--- src/rtl/stack_pkg.sv ---
// Shared definitions for the stack-machine front end (fetch and execute).
//   - opcode constants OP_ADD..OP_CAR
//   - fetch FSM state encodings
//   - ins_t payload of one decoded instruction
//   - has_operand / is_illegal length helpers
package stack_pkg;

    localparam int unsigned DATA_W  = 8;
    localparam int unsigned ADDR_W  = 8;
    localparam int unsigned STATE_W = 2;

    typedef logic [DATA_W-1:0] byte_t;
    typedef logic [ADDR_W-1:0] addr_t;

    localparam byte_t OP_ADD = 8'd0;
    localparam byte_t OP_SUB = 8'd1;
    localparam byte_t OP_AND = 8'd2;
    localparam byte_t OP_ORR = 8'd3;
    localparam byte_t OP_XOR = 8'd4;
    localparam byte_t OP_NOT = 8'd5;
    localparam byte_t OP_DUP = 8'd6;
    localparam byte_t OP_DRP = 8'd7;
    localparam byte_t OP_PSI = 8'd8;
    localparam byte_t OP_PSH = 8'd9;
    localparam byte_t OP_STR = 8'd10;
    localparam byte_t OP_LDR = 8'd11;
    localparam byte_t OP_JPZ = 8'd12;
    localparam byte_t OP_JPN = 8'd13;
    localparam byte_t OP_FIN = 8'd14;
    localparam byte_t OP_JMP = 8'd15;
    localparam byte_t OP_CAL = 8'd16;
    localparam byte_t OP_RET = 8'd17;
    localparam byte_t OP_CAR = 8'd18;

    localparam logic [STATE_W-1:0] S_OPC   = 2'd0;
    localparam logic [STATE_W-1:0] S_OPR   = 2'd1;
    localparam logic [STATE_W-1:0] S_ISSUE = 2'd2;
    localparam logic [STATE_W-1:0] S_HALT  = 2'd3;

    typedef struct packed {
        byte_t opcode;
        byte_t operand;
        addr_t pc;
    } ins_t;

    // Two-byte instructions carry an immediate/address byte after the opcode.
    function automatic logic has_operand(input byte_t op);
        case (op)
            OP_PSI, OP_PSH, OP_STR, OP_JPZ, OP_JPN, OP_CAL, OP_CAR: has_operand = 1'b1;
            default:                                                has_operand = 1'b0;
        endcase
    endfunction

    function automatic logic is_illegal(input byte_t op);
        is_illegal = (op > OP_CAR);
    endfunction

endpackage

--- src/rtl/fetch_sequencer_if.sv ---
// Fetch-stage bus bundle: program-memory port, instruction issue handshake,
// redirect input and halt status.
//   master : fetch_sequencer side
//   slave  : memory / execute side
// Optional: FETCH_ILLEGAL_TRAP_EN adds the illegal status flag.
interface fetch_sequencer_if;

    logic [stack_pkg::ADDR_W-1:0] mem_addr;
    logic [stack_pkg::DATA_W-1:0] mem_data;
    logic                         ins_valid;
    logic                         ins_ready;
    logic [stack_pkg::DATA_W-1:0] ins_opcode;
    logic [stack_pkg::DATA_W-1:0] ins_operand;
    logic [stack_pkg::ADDR_W-1:0] ins_pc;
    logic                         redirect_valid;
    logic [stack_pkg::ADDR_W-1:0] redirect_addr;
    logic                         halted;
`ifdef FETCH_ILLEGAL_TRAP_EN
    logic                         illegal;

    modport master (
        output mem_addr, input mem_data,
        output ins_valid, input ins_ready, output ins_opcode, ins_operand, ins_pc,
        input redirect_valid, redirect_addr,
        output halted, illegal
    );

    modport slave (
        input mem_addr, output mem_data,
        input ins_valid, output ins_ready, input ins_opcode, ins_operand, ins_pc,
        output redirect_valid, redirect_addr,
        input halted, illegal
    );
`else
    modport master (
        output mem_addr, input mem_data,
        output ins_valid, input ins_ready, output ins_opcode, ins_operand, ins_pc,
        input redirect_valid, redirect_addr,
        output halted
    );

    modport slave (
        input mem_addr, output mem_data,
        input ins_valid, output ins_ready, input ins_opcode, ins_operand, ins_pc,
        output redirect_valid, redirect_addr,
        input halted
    );
`endif

endinterface

--- src/rtl/op_length_decode.sv ---
// Instruction length decode for the fetch FSM (combinational).
//   opcode      : byte currently on the program-memory read port
//   has_operand : opcode is followed by an operand byte
//   illegal     : opcode outside OP_ADD..OP_CAR (only with FETCH_ILLEGAL_TRAP_EN)
module op_length_decode
    import stack_pkg::*;
(
    input  byte_t opcode,
`ifdef FETCH_ILLEGAL_TRAP_EN
    output logic  illegal,
`endif
    output logic  has_operand
);

    assign has_operand = stack_pkg::has_operand(opcode);

`ifdef FETCH_ILLEGAL_TRAP_EN
    assign illegal = is_illegal(opcode);
`endif

endmodule

--- src/rtl/fetch_sequencer.sv ---
// Instruction fetch sequencer: reads opcode (and operand) bytes from a
// combinational program ROM, presents one instruction at a time on a
// valid/ready handshake, follows redirects, and stops after FIN retires.
//   clk, rst : clock, asynchronous active-high reset
//   bus      : fetch_sequencer_if.master (memory, issue, redirect, halted)
// Optional: FETCH_ILLEGAL_TRAP_EN halts on an out-of-range opcode and raises illegal.
module fetch_sequencer
    import stack_pkg::*;
(
    input  logic              clk,
    input  logic              rst,
    fetch_sequencer_if.master bus
);

    logic [STATE_W-1:0] state_q, state_d;
    addr_t              pc_q, pc_d;
    ins_t               ins_q, ins_d;
    logic               ins_valid_q, ins_valid_d;
    logic               halted_q, halted_d;
    logic               has_opr_c;

`ifdef FETCH_ILLEGAL_TRAP_EN
    logic               illegal_q, illegal_d;
    logic               illegal_c;
`endif

    op_length_decode u_op_length_decode (
        .opcode      (bus.mem_data),
`ifdef FETCH_ILLEGAL_TRAP_EN
        .illegal     (illegal_c),
`endif
        .has_operand (has_opr_c)
    );

    // Next-state logic; a redirect overrides everything except halt.
    always_comb begin
        state_d = state_q;
        pc_d    = pc_q;
        ins_d   = ins_q;
`ifdef FETCH_ILLEGAL_TRAP_EN
        illegal_d = illegal_q;
`endif

        case (state_q)
            S_OPC: begin
                ins_d.opcode  = bus.mem_data;
                ins_d.operand = '0;
                ins_d.pc      = pc_q;
                pc_d          = pc_q + ADDR_W'(1);
`ifdef FETCH_ILLEGAL_TRAP_EN
                if (illegal_c) begin
                    state_d   = S_HALT;
                    illegal_d = 1'b1;
                end else
`endif
                state_d = has_opr_c ? S_OPR : S_ISSUE;
            end
            S_OPR: begin
                ins_d.operand = bus.mem_data;
                pc_d          = pc_q + ADDR_W'(1);
                state_d       = S_ISSUE;
            end
            S_ISSUE: begin
                if (bus.ins_ready) begin
                    state_d = (ins_q.opcode == OP_FIN) ? S_HALT : S_OPC;
                end
            end
            S_HALT: begin
                state_d = S_HALT;
            end
            default: begin
                state_d = S_OPC;
            end
        endcase

        // Discards any partial or un-handshaked instruction; beats FIN on a handshake.
        if (bus.redirect_valid && (state_q != S_HALT)) begin
            pc_d    = bus.redirect_addr;
            state_d = S_OPC;
`ifdef FETCH_ILLEGAL_TRAP_EN
            illegal_d = 1'b0;
`endif
        end

        ins_valid_d = (state_d == S_ISSUE);
        halted_d    = (state_d == S_HALT);
    end

    always_ff @(posedge clk or posedge rst) begin
        if (rst) begin
            state_q     <= S_OPC;
            pc_q        <= '0;
            ins_q       <= '0;
            ins_valid_q <= 1'b0;
            halted_q    <= 1'b0;
`ifdef FETCH_ILLEGAL_TRAP_EN
            illegal_q   <= 1'b0;
`endif
        end else begin
            state_q     <= state_d;
            pc_q        <= pc_d;
            ins_q       <= ins_d;
            ins_valid_q <= ins_valid_d;
            halted_q    <= halted_d;
`ifdef FETCH_ILLEGAL_TRAP_EN
            illegal_q   <= illegal_d;
`endif
        end
    end

    // ROM is read-only, so the address simply tracks pc in every state.
    assign bus.mem_addr    = pc_q;
    assign bus.ins_valid   = ins_valid_q;
    assign bus.ins_opcode  = ins_q.opcode;
    assign bus.ins_operand = ins_q.operand;
    assign bus.ins_pc      = ins_q.pc;
    assign bus.halted      = halted_q;
`ifdef FETCH_ILLEGAL_TRAP_EN
    assign bus.illegal     = illegal_q;
`endif

endmodule

--- src/flat_wrapper.sv ---
// flat-port wrapper written by rule: the top's interface ports become plain ports
module fetch_sequencer_flat import stack_pkg::*;
  (clk, rst, bus_mem_addr, bus_mem_data, bus_ins_valid, bus_ins_ready, bus_ins_opcode, bus_ins_operand, bus_ins_pc, bus_redirect_valid, bus_redirect_addr, bus_halted);
  fetch_sequencer_if bus_i ();
  input  logic clk;
  input  logic rst;
  output wire logic [$bits(bus_i.mem_addr)-1:0] bus_mem_addr;
  input wire logic [$bits(bus_i.mem_data)-1:0] bus_mem_data;
  output wire logic [$bits(bus_i.ins_valid)-1:0] bus_ins_valid;
  input wire logic [$bits(bus_i.ins_ready)-1:0] bus_ins_ready;
  output wire logic [$bits(bus_i.ins_opcode)-1:0] bus_ins_opcode;
  output wire logic [$bits(bus_i.ins_operand)-1:0] bus_ins_operand;
  output wire logic [$bits(bus_i.ins_pc)-1:0] bus_ins_pc;
  input wire logic [$bits(bus_i.redirect_valid)-1:0] bus_redirect_valid;
  input wire logic [$bits(bus_i.redirect_addr)-1:0] bus_redirect_addr;
  output wire logic [$bits(bus_i.halted)-1:0] bus_halted;
  assign bus_mem_addr = bus_i.mem_addr;
  assign bus_i.mem_data = bus_mem_data;
  assign bus_ins_valid = bus_i.ins_valid;
  assign bus_i.ins_ready = bus_ins_ready;
  assign bus_ins_opcode = bus_i.ins_opcode;
  assign bus_ins_operand = bus_i.ins_operand;
  assign bus_ins_pc = bus_i.ins_pc;
  assign bus_i.redirect_valid = bus_redirect_valid;
  assign bus_i.redirect_addr = bus_redirect_addr;
  assign bus_halted = bus_i.halted;
  fetch_sequencer u_core (.clk(clk), .rst(rst), .bus(bus_i));
endmodule
--- config.mk ---
export PLATFORM = asap7
export DESIGN_NAME = fetch_sequencer_flat
export DESIGN_NICKNAME = d
export VERILOG_FILES = /design/src/rtl/stack_pkg.sv /design/src/rtl/fetch_sequencer_if.sv /design/src/rtl/op_length_decode.sv /design/src/rtl/fetch_sequencer.sv /design/src/flat_wrapper.sv
export SDC_FILE = /design/constraint.sdc
export NUM_CORES = 1
export LEC_CHECK = 0
export BUFFER_PORTS_ARGS = -buffer_cell BUFx2_ASAP7_75t_R
export CAP_MARGIN = 40
export CELL_PAD_IN_SITES_DETAIL_PLACEMENT = 0
export CELL_PAD_IN_SITES_GLOBAL_PLACEMENT = 1
export CORE_UTILIZATION = 30
export CORNER = BC
export DETAILED_ROUTE_END_ITERATION = 16
export GPL_TIMING_DRIVEN = 0
export PLACE_DENSITY = 0.73
export REMOVE_ABC_BUFFERS = 1
export SYNTH_ARGS = -nofsm -noshare
export SYNTH_HDL_FRONTEND = slang
export SYNTH_SLANG_ARGS = --single-unit
export TNS_END_PERCENT = 1
--- constraint.sdc ---
# times in ps, capacitances in fF
create_clock -name clk -period 165 [get_ports clk]
set_input_delay 16.5 -clock clk [delete_from_list [all_inputs] [get_ports clk]]
set_output_delay 16.5 -clock clk [all_outputs]
set_load 2 [all_outputs]
==> results of run 1 <==
[routing by layer]
layer  wire (um)  up-vias
M1             -      767
M2           197     1071
M3           260       97
M4            43       43
M5            40        0
M6             0        0
M7             0        -
[worst max-delay path by stage]
stage                            from                      to  slack (ps)
floorplan           u_core.state_q[1]       u_core.state_q[1]         -62
global placement    u_core.state_q[1]       u_core.state_q[1]         -87
detailed placement  u_core.state_q[1]       u_core.state_q[1]         -86
CTS                 u_core.state_q[0]       u_core.state_q[1]          -4
global route        u_core.state_q[1]  u_core.bus.mem_addr[7]          -4
finish              u_core.state_q[1]  u_core.bus.mem_addr[7]          -1
[kinds of logic after synthesis]
logic type / Yosys count / synth area share [%]
simple gates: 48 / 17.3
buf+inv: 48 / 9.43
compound gates: 43 / 16.8
flops: 36 / 52.5
xor+xnor: 6 / 3.76
other cells: 1 / 0.168
[cell type report]
class,instances,area (um2)
Clock buffer,7,0.714
Clock inverter,1,0.0729
Fill cell,460,48.8
Inverter,40,1.79
Multi-Input combinational cell,98,9.96
Sequential cell,36,13.6
Tap cell,68,1.98
Tie cell,36,1.57
Timing Repair Buffer,81,6.27
[layout by cell type, fill, tap and decap left out, drive strengths merged, types with 2 or more instances in the layout]
cell type   n
OA211       2
OR2         2
OAI21       2
XNOR2       6
NAND2      18
TIEHI      36
OR4         3
OA21       17
OR3         5
DFFASRHQN  36
AO21       19
BUF        88
AND2        7
AND3       10
INV        41
[worst reg2reg max path: cells and delay by family, from the launching register on]
| kind | cells | stage delay, ps |
|---|---|---|
| buf+inv | 2 | 34 |
| simple gates | 2 | 71 |
| flops | 1 | 45 |
| compound gates | 1 | 15 |
[where the power goes]
group | internal [mW] | switching (mW) | total (mW) | leakage (nW)
Clock | 0.0986 | 0.111 | 0.209 | 0.571
Sequential | 0.288 | 0.0277 | 0.315 | 4.09
Combinational | 0.116 | 0.110 | 0.226 | 13.0
[registers in the layout (all words and copies together), names as in the netlist]
signal                  flops
u_core.bus.ins_opcode       8
u_core.bus.ins_operand      8
u_core.bus.ins_pc           8
u_core.bus.mem_addr         8
u_core.state_q              2
u_core.bus.halted           1
u_core.bus.ins_valid        1
[what timing repair did]
| action | 4_1_cts | 5_1_grt |
|---|---|---|
| resized for setup | 3 | 0 |
| hold endpoints to repair | 22 | 1 |
| hold buffers | 18 | 1 |
| setup endpoints to repair | 27 | 20 |
| cloned | 1 | 0 |
| pin swaps | 1 | 1 |
| setup buffers | 5 | 3 |
[through the flow]
stage / hold WS, ps / cell area (um2) / setup WS [ps]
2_1_floorplan: 10.9 / 26.8 / -62.0
3_3_place_gp: 26.5 / 32.7 / -86.8
3_5_place_dp: 27.0 / 32.9 / -86.3
4_1_cts: 0.0569 / 35.7 / -4.17
5_1_grt: 1.53 / 36.0 / -3.80
6_report: 2.63 / 36.0 / -1.26
==> results summary, run 1 <==
The run finished, with violations left. The checks that failed: setup timing. The repair_antennas step left the layout with diodes totalling 0.

The number of levels the H-tree was split into is 2. The global-route wire length before repair came out at slightly below 900 um. The number of cells produced by synthesis came out at 182.

The number of port buffers is 53. The count of cells along the worst register-to-register path is 5. Headroom to the max-slew limit came out at around three fifths.

Yosys attributes the largest share of cell area to DFFASRHQNx1_ASAP7_75t_R (53%), OA21x2_ASAP7_75t_R (6.7%), INVx1_ASAP7_75t_R (6.6%), AO21x1_ASAP7_75t_R (6.4%), NAND2x1_ASAP7_75t_R (5.4%). Of the synthesized area, sequential elements account for a little over half. The ratio of total power to cell area is 20900 nW/um2. The top achievable clock speed is ~6000 MHz. The routing usage on M3 is between 10% and 20%. The data required time at the worst endpoint came out at slightly above 200 ps. The number of sinks on the clock net came out at 36. The category of the critical setup timing path is flop to flop. The routability congestion estimate from global placement is approximately 0.51. The share of the synthesized area in the top cell type came out at 52.5%. The die span in x came out at 11.3 um. The synthesized area per cell is between 0.1 and 0.15 um2. The final worst-path cycle share is 101%. Counting instances, the worst hold path has a depth of 3. The count of nets left with antenna violations after detail routing is 0.

The critical hold path startpoint is bus_redirect_addr[1]. The most used routing layer in global routing is M2. The count of cell types in the netlist came out at 30. The share of async-settable or async-resettable flops after synthesis came out at 100%. Across every metal layer, demand over resource in global routing totals under 10%. The maximum VDD drop is between 5 and 6 mV.

In this run the number of cells on the critical path is 5. The least setup slack across all paths after layout came out at -1.26 ps. The kind of end point of the critical path is a flop.

The tightest min-delay check is of the input pin to flop type. The overall die area came out at approximately 130 um2. The path with the worst hold slack has its endpoint at u_core.bus.mem_addr[1]. The number of buffers on the longest clock path came out at 2. The detailed placement HPWL came out at slightly below 400 um. The number of primary I/O pins came out at 54. The floorplan step set the die height to 11.3 um. Setup repair after global routing could not meet its margin everywhere. The dominant register cell in the synthesized netlist is DFFASRHQNx1_ASAP7_75t_R. The maximum number of pins on one net before global-route repair is 21. The number of setup violations in the final report came out at 1. The worst stage delay on the critical path is roughly 45 ps. The worst path in the final design needs a cycle of around 170 ps, including I/O delays and setup. The slowest stage of the critical path belongs to the cell DFFASRHQNx1_ASAP7_75t_R.

The most numerous cell in the Yosys netlist is INVx1_ASAP7_75t_R. The signal on the critical path passes through BUFx6f -> INVx3 -> OR5x1 -> OR3x1 -> AO31x2. The M2 routing resource usage after global routing came out at ~12%. The total overflow reported by the global router came out at 0. Along the worst path, the maximum fanout reaches 15. The fraction of layout instances using a drive strength above 1 came out at 43.8%. The startpoint identified for the worst register-to-register timing path is u_core.state_q[1].

The synthesized design spends more area on one cell type than any other, namely DFFASRHQNx1_ASAP7_75t_R. The number of buffers created by CTS is 5. TritonCTS built the clock tree.

The total area inside the core boundary comes to ~85 um2. The critical path's top delay family is simple AND/OR/NAND/NOR gates. The summed negative setup slack over all endpoints came out at -1.26 ps.

The net count reported at finish is roughly 320. The via count of the first global-routing pass came out at between 1.5k and 2k. The synthesized design contains 36 register bits.

The synthesized cell area is around 26 um2. The total number of yosys warnings is 1. After the first detailed-routing iteration, the DRC count stood at 28.

The total count of max-transition violations in the final report came out at 0. The number of standard cells in the final layout excluding fillers came out at about 370. For the pin with the worst max-slew slack, the measured transition is between 100 and 150 ps. The static leakage came out at about 18 nW. The final clock skew came out at about 2.9 ps.

The critical path buffer and inverter count is 2. The clock transition at the registers of the reported paths is around 24 ps. The total power after layout is between 0.7 and 0.8 mW. The commonest cells after synthesis are INVx1_ASAP7_75t_R (39), DFFASRHQNx1_ASAP7_75t_R (36), AO21x1_ASAP7_75t_R (19). The fraction of M4 tracks used by global routing is under 10%. The first-pass iteration count of the detailed router came out at 2. The ratio of routed vias to standard cells came out at 5.39. After detailed routing, the total wire length is roughly 540 um. The register-to-register path setup slack came out at -1 ps. The max-cap violation count is 0. The routed length per instance is ~1.5 um. The count of final hold-check violations came to 0. The placement row count is 34.

Summing over every cut layer, the via total after detailed routing is about 2k. STA classifies the critical path startpoint as a flop. The initial core utilization came out at 30.7%. The DRC violation count after routing is 0. In this run, placement finished with an instance count of 331.

The endpoint identified for the worst register-to-register timing path is u_core.bus.mem_addr[7]. The arrival time at the worst endpoint is around 200 ps. Compared with the post-synthesis result, the final layout area differs by 38.6%.

The final design utilization is 42.5%. The clock latency at the later pin of the worst-skew pair came out at roughly 38 ps. The root buffer selected by CTS is BUFx2_ASAP7_75t_R.
Note: power is estimated with default switching activity, not from simulation.
==> run 2, diff against run 1 <==
- CORE_MARGIN: default -> 1.5
==> run 2 against run 1 <==
  * The run still ends with setup timing unresolved
  * Global-route usage shrank 0.66 points
  * Sequential power hardly changed
  * Hold slack got worse by 0.68 ps
  * Critical path depth is the same
  * Clock skew shrank 0.47 ps
  * Register-to-register slack got worse by 2 ps
  * Power shrank 10%
  * Largest cell class unchanged
  * Largest power group unchanged
==> results summary, run 2 (synthesis results as in run 1) <==
The run finished, with violations left. The checks that failed: setup timing. The number of buffers on the longest clock path came out at 2. After the first detailed-routing iteration, the DRC count stood at 37. The arrival time at the worst endpoint is about 200 ps. The count of nets left with antenna violations after detail routing came out at 0. Dividing the detail-routed via count by the number of cells gives about 5.5.

Entering global routing, the biggest net connects 22 pins. The final worst-path cycle share came out at 102%. The tightest hold margin came out at 1.95 ps. The overall die area came out at about 150 um2. The static leakage came out at 17.0 nW. TritonCTS created 5 clock buffers. The via count is about 1.9k. In the layout the commonest cells are BUFx2_ASAP7_75t_R (74), INVx1_ASAP7_75t_R (38), DFFASRHQNx1_ASAP7_75t_R (36), TIEHIx1_ASAP7_75t_R (36). The number of primary I/O pins came out at 54. The routability congestion estimate from global placement came out at around 0.50.

The final clock skew came out at about 2.5 ps. The via count of the first global-routing pass was between 1.5k and 2k. The smallest clock period supported by the final layout is computed as between 150 and 200 ps. The first-pass iteration count of the detailed router came out at 4.

Once detailed placement completed, the half-perimeter wirelength came to slightly above 400 um. The TritonCTS clock tree is built. The worst setup path is captured at a flop. The root buffer selected by CTS is BUFx2_ASAP7_75t_R. Setup violations remaining at the end of the flow were counted as 2. Dividing the detail-routed wire length by the instance count gives 1.64 um. The die span in x is about 12 um. The setup path with the least slack is of type flop to flop.

The top achievable clock speed came out at 5950 MHz. The total overflow reported by the global router is 0. The worst-case headroom to the max-slew limit came out at 64.5%. For this block, the routed nets add up to between 500 and 600 um of wire. The number of standard cells in the final layout excluding fillers came out at approximately 360.

The number of placed instances, taps included is around 330. Setup repair after global routing could not meet its margin everywhere. The total count of max-transition violations in the final report came out at 0.

The antenna cell count came out at 0. Across the run, the number of max-cap violations was 0. The global router's overall resource usage is a little under 5%. The synthesis-to-finish area growth came out at 35.3%.

The data required time at the worst endpoint is around 200 ps. The min-delay analysis places its worst path in the category input pin to async pin. The type of origin of the critical path is a flop. The area taken by multi-input logic gates came out at 10.0 um2. The ratio of total power to cell area came out at roughly 19000 nW/um2.

The clock drives 36 sinks. Port buffering added 53 buffers. After detailed routing, the number of remaining DRC violations is 0. Row generation in the floorplan step produced 34 rows. The count of final hold-check violations was 0. The number of filler cells placed in the layout came out at between 400 and 500. The number of levels the H-tree was split into came out at 2. The clock transition at the registers of the reported paths is around 22 ps. The global-route wire length before repair is approximately 930 um.

Leaving out fill and tap cells, the most frequent cell in the layout is BUFx2_ASAP7_75t_R. The biggest fanout along the worst timing path came out at 17. The height of the die is between 10 and 15 um. The least setup slack across all paths after layout came out at -3.05 ps. The core area is between 80 and 90 um2. The initial core utilization is 30.5%. The fraction of layout instances using a drive strength above 1 is between 40% and 50%. Across the whole layout, storage elements account for roughly 14 um2. For the pin with the worst max-slew slack, the measured transition is around 110 ps. The worst-case IR drop observed on VDD is between 3 and 4 mV. The clock latency at the later pin of the worst-skew pair came out at 37 ps. At the end of the flow, the number of nets in the layout was ~310.
-- run 2: cell count changes in the layout (fill, tap and decap cells not counted), sizes merged --
cell,delta
BUF,-9
INV,-1
-- run 2: repair_timing --
item                                   in CTS  in global routing
cloned                                      1                  0
setup endpoints to repair                  27                 21
endpoints found under the hold margin      14                  3
setup buffers                               4                  0
pin swaps                                   2                  1
hold buffers                               13                  3
resized for setup                           4                  1
-- run 2: critical path, cell delays in order, from the launching register on --
cell                     delay [ps]
DFFASRHQNx1_ASAP7_75t_R          45
BUFx6f_ASAP7_75t_R               18
NAND2x2_ASAP7_75t_R              21
OR4x1_ASAP7_75t_R                30
AO21x2_ASAP7_75t_R               22
OA211x2_ASAP7_75t_R              28
-- run 2: per-stage QoR --
stage | cell area (um2) | setup WS, ps | util, % | setup TNS, ps | total power [mW]
after CTS | 34.9 | -1.17 | 40.9 | -1.17 | 0.683
final | 35.2 | -3.05 | 41.2 | -5.43 | 0.676
after floorplan | 26.8 | -62.0 | - | -776 | 0.464
after global placement | 32.7 | -86.4 | 38.3 | -1411 | 0.530
after global routing | 35.2 | -7.13 | 41.2 | -21.6 | 0.704
after detailed placement | 33.0 | -87.1 | 38.6 | -1417 | 0.533
-- run 2: worst paths after layout --
kind	endpoint	depth (start not counted)	slack, ps	start
worst max-delay path	u_core.state_q[1]	5	-3	u_core.state_q[1]
worst min-delay path	u_core.bus.ins_pc[6]	2	2	rst
worst max register to register	u_core.state_q[1]	5	-3	u_core.state_q[1]
worst min register to register	u_core.bus.ins_operand[3]	2	46	u_core.bus.ins_operand[3]
max in group asynchronous	u_core.bus.ins_operand[1]	3	106	rst
min in group clk	u_core.bus.mem_addr[3]	3	2	bus_redirect_addr[3]
-- run 2: per-layer routing --
metal	track usage, %	share of wire [%]	vias to the layer above	wire (um)
M1	-	-	751	-
M2	10.4	40	1046	231
M3	9.03	46	107	267
M4	1.51	6.0	44	35
M5	2.92	8.6	0	50
M6	0	0	0	0
M7	0	0	-	0
-- run 2: area by class of cell --
type / instances / share of cell area (%)
Clock buffer: 5 / 1.04
Inverter: 40 / 5.14
Multi-Input combinational cell: 98 / 28.5
Sequential cell: 36 / 38.8
Tap cell: 68 / 5.64
Tie cell: 36 / 4.48
Timing Repair Buffer: 74 / 16.4
-- run 2: report_power, final --
part / internal (mW) / switching (mW)
logic: 0.112 / 0.111
clock network: 0.0413 / 0.0963
registers: 0.288 / 0.0279
total: 0.441 / 0.235
==> run 3, diff against run 2 <==
- ABC_AREA: default -> 1
==> run 3 against run 2 <==
  * The run now ends clean
  * Global-route usage shrank 0.44 points
  * Clock skew grew 0.54 ps
  * First-iteration DRC count increased by 92%
  * Worst setup slack improved by 8.0 ps
  * Combinational power up 15%
  * Core utilization rose by 2.1 points
  * Sequential power fell by 3%
  * Wire length down 4.8%
  * Critical path type unchanged
  * Largest cell class unchanged
  * Largest power group unchanged
==> results summary, run 3 <==
The static leakage came out at 16.7 nW. The count of final hold-check violations came to 0. Setup repair after global routing could not meet its margin everywhere. The share of the synthesized area in the top cell type came out at roughly 50%.

The worst stage delay on the critical path came out at around 54 ps. Ranked by instance count, the synthesized netlist is headed by INVx1_ASAP7_75t_R (48), DFFASRHQNx1_ASAP7_75t_R (36), NOR2x1_ASAP7_75t_R (22). In the synthesized netlist the dominant register cell turns out to be DFFASRHQNx1_ASAP7_75t_R. The maximum number of pins on one net before global-route repair came out at 22. The die is ~12 um wide. The number of cells produced by synthesis came out at about 190. The minimum period implied by the final worst setup slack came out at between 150 and 200 ps. The detailed placement HPWL is 452 um. Counting cells, the worst reg-to-reg path comes to 5.

The number of buffers on the longest clock path came out at 2. The worst hold path depth came out at 4. The routed length on M3 came out at ~260 um.

The library cell used most frequently in the layout, excluding fill and tap cells, is BUFx2_ASAP7_75t_R. The first-pass iteration count of the detailed router came out at 2. The via count of the first global-routing pass came to 1848. In this run the tool buffered the top-level ports with 53 buffer cells. The clock latency at the later pin of the worst-skew pair came out at about 37 ps. The top achievable clock speed came out at ~6200 MHz. The number of placed instances, taps included came out at 343.

The ratio of total power to cell area is ~20000 nW/um2. The DRC violation count after routing is 0. Pin placement for this block handled between 50 and 60 I/O pins.

The first global-routing pass estimated around 850 um of wire. The initial DRC count came out at 71. The synthesized area per cell is approximately 0.14 um2. The number of filler cells placed in the layout came out at roughly 470.

The global router's overall resource usage is around 4.4%. In the final design database the tool counted about 330 nets. The share of async-settable or async-resettable flops after synthesis is 100%. IR analysis of the VDD net gives a maximum drop of approximately 4.5 mV.

The number of setup violations in the final report came out at 0. The kind of cell with the highest combined delay along the critical path is simple AND/OR/NAND/NOR gates. The kind of end point of the critical path is a flop.

STA classifies the critical path startpoint as a flop. The total overflow reported by the global router came out at 0. The fraction of layout instances using a drive strength above 1 is a little over a third.

TritonCTS built the clock tree. The placement row count is 34. The critical path buffer and inverter count is 0. In this run the top signal layer used is M5. The tightest hold margin is 2.21 ps. Among all cell types in the netlist, the one instantiated most often is INVx1_ASAP7_75t_R. The number of standard cells in the final layout excluding fillers came out at around 380. The number of sinks on the clock net is 36. The critical path's slowest cell is DFFASRHQNx1_ASAP7_75t_R. The final clock skew came out at 3.02 ps. The wire length on M4 is approximately 33 um. The total number of yosys warnings came out at 1. The worst setup path is of the flop to flop kind. The data required time at the worst endpoint is 190 ps.

The number of buffers created by CTS is 5. The core region is 86.8 um2. The via count came out at around 2.0k.

The run finished with clean final reports. Sorting the synthesized cells by area gives the leading types as DFFASRHQNx1_ASAP7_75t_R (51%), INVx1_ASAP7_75t_R (7.8%), NOR2x1_ASAP7_75t_R (7.1%), AO21x1_ASAP7_75t_R (5.8%), AO22x1_ASAP7_75t_R (3.9%). At the end of routability-driven placement, the weighted congestion stood at 0.503. The worst path uses 97.0% of the clock period. Of all nets on the critical path, the largest fanout is 4. The path type of the worst min-delay path is input pin to flop. The initial core utilization came out at just over 30%. The top cell types in the final layout, fill and taps aside, are BUFx2_ASAP7_75t_R (82), INVx1_ASAP7_75t_R (47), DFFASRHQNx1_ASAP7_75t_R (36), TIEHIx1_ASAP7_75t_R (36), NOR2x1_ASAP7_75t_R (22). The synthesized cell area came out at between 20 and 30 um2. The overall die area came out at around 160 um2. The post-synthesis sequential element count came out at 36. The leading area contributor after synthesis is DFFASRHQNx1_ASAP7_75t_R. The critical path goes through NOR2x1 -> NAND3x1 -> NOR3x1 -> AND2x2 -> OAI21x1.

The summed negative setup slack over all endpoints came out at 0 ps. The arrival time at the worst endpoint is roughly 190 ps. The count of nets left with antenna violations after detail routing is 0. The measured slew at the worst slew-check pin is between 100 and 150 ps. Measured against its own limit, the worst slew margin works out to between 60% and 70%. After detailed routing, the total wire length is 556 um. In the final routing, the length of wire on M2 measures roughly 210 um.

The number of levels the H-tree was split into is 2. The routed length per instance came out at around 1.5 um. The critical path runs through a total of 5 cells.

In the routed layout, each cell is associated on average with a via count of ~5.2. The count of cell types in the netlist is 24. Sequential cells were found to cover 50.6% of the synthesized design area.

After clock tree synthesis, the clock-pin slew on the worst setup and hold paths is approximately 23 ps. The height of the die came out at about 12 um. The number of antenna diodes in the final layout is 0. The root buffer selected by CTS is BUFx2_ASAP7_75t_R. The total count of max-transition violations in the final report came to 0. The synthesis-to-finish area growth came out at 39.2%. The max-cap violation count is 0.
==> run 3: changes by cell type after synthesis, sizes merged, moves of 5 or more <==
cell,previous run,this run
NOR2,1,22
OAI21,2,8
OR3,5,0
AOI22,0,6
OA21,17,3
AND3,10,4
NAND2,17,10
XNOR2,6,1
INV,40,50
AO22,0,8
==> run 3: area by class of cell <==
type                       instances  area [um2]  area share, %
sequential                        36        13.6           36.3
inverter                          50        2.29           6.09
multi-input combinational         98        10.5           27.9
tap                               68        1.98           5.28
tie                               36        1.57           4.19
timing repair buffer              87        6.91           18.4
clock buffer                       7       0.671           1.79
==> run 3: routing by layer <==
metal | up-vias | track usage (%)
M7 | - | 0
M6 | 0 | 0
M5 | 0 | 2.39
M4 | 45 | 1.35
M3 | 94 | 8.65
M2 | 1057 | 9.21
M1 | 799 | -
==> run 3: report_power, final <==
| part | internal [mW] | switching (mW) | total, mW |
|---|---|---|---|
| combinational | 0.117 | 0.140 | 0.257 |
| clock | 0.0894 | 0.102 | 0.191 |
| sequential | 0.285 | 0.0223 | 0.307 |
==> run 3: kinds of logic after synthesis <==
| group | Yosys count | synth area share [%] |
|---|---|---|
| buf+inv | 56 | 10.6 |
| compound gates | 48 | 19.7 |
| simple gates | 46 | 16.6 |
| flops | 36 | 50.6 |
| xor+xnor | 4 | 2.38 |
| other cells | 1 | 0.162 |
==> run 3: path summary, 6_finish.rpt <==
path / slack, ps / endpoint / from
max: 5 / u_core.bus.mem_addr[7] / u_core.bus.mem_addr[1]
min: 2 / u_core.bus.mem_addr[7] / bus_redirect_addr[7]
max reg2reg: 5 / u_core.bus.mem_addr[7] / u_core.bus.mem_addr[1]
min reg2reg: 48 / u_core.bus.ins_operand[5] / u_core.bus.ins_operand[5]
max in group asynchronous: 95 / u_core.bus.ins_opcode[5] / rst
min in group asynchronous: 11 / u_core.bus.ins_pc[6] / rst
==> run 3: per-stage QoR <==
| step | worst slack, ps | power [mW] | area [um2] | utilization, % |
|---|---|---|---|---|
| 4_1_cts | -2.27 | 0.756 | 36.9 | 42.5 |
| 5_1_grt | -0.924 | 0.787 | 37.6 | 43.3 |
| 2_1_floorplan | -87.5 | 0.478 | 27.9 | - |
| 3_5_place_dp | -62.2 | 0.551 | 34.2 | 39.5 |
| 6_report | 4.91 | 0.755 | 37.6 | 43.3 |
| 3_3_place_gp | -113 | 0.546 | 33.8 | 38.9 |
==> run 3: worst min-delay path, cell delays in order <==
cell	delay, ps
BUFx2_ASAP7_75t_R	11
BUFx2_ASAP7_75t_R	13
AOI22x1_ASAP7_75t_R	8
OAI21x1_ASAP7_75t_R	6
==> run 3: timing repair <==
item                       in CTS  in global routing
setup buffers                   4                  5
gates resized for setup         1                  1
hold endpoints to repair       18                  3
hold buffers                   20                  3
setup endpoints to repair      36                  6
pin swaps                       3                  6
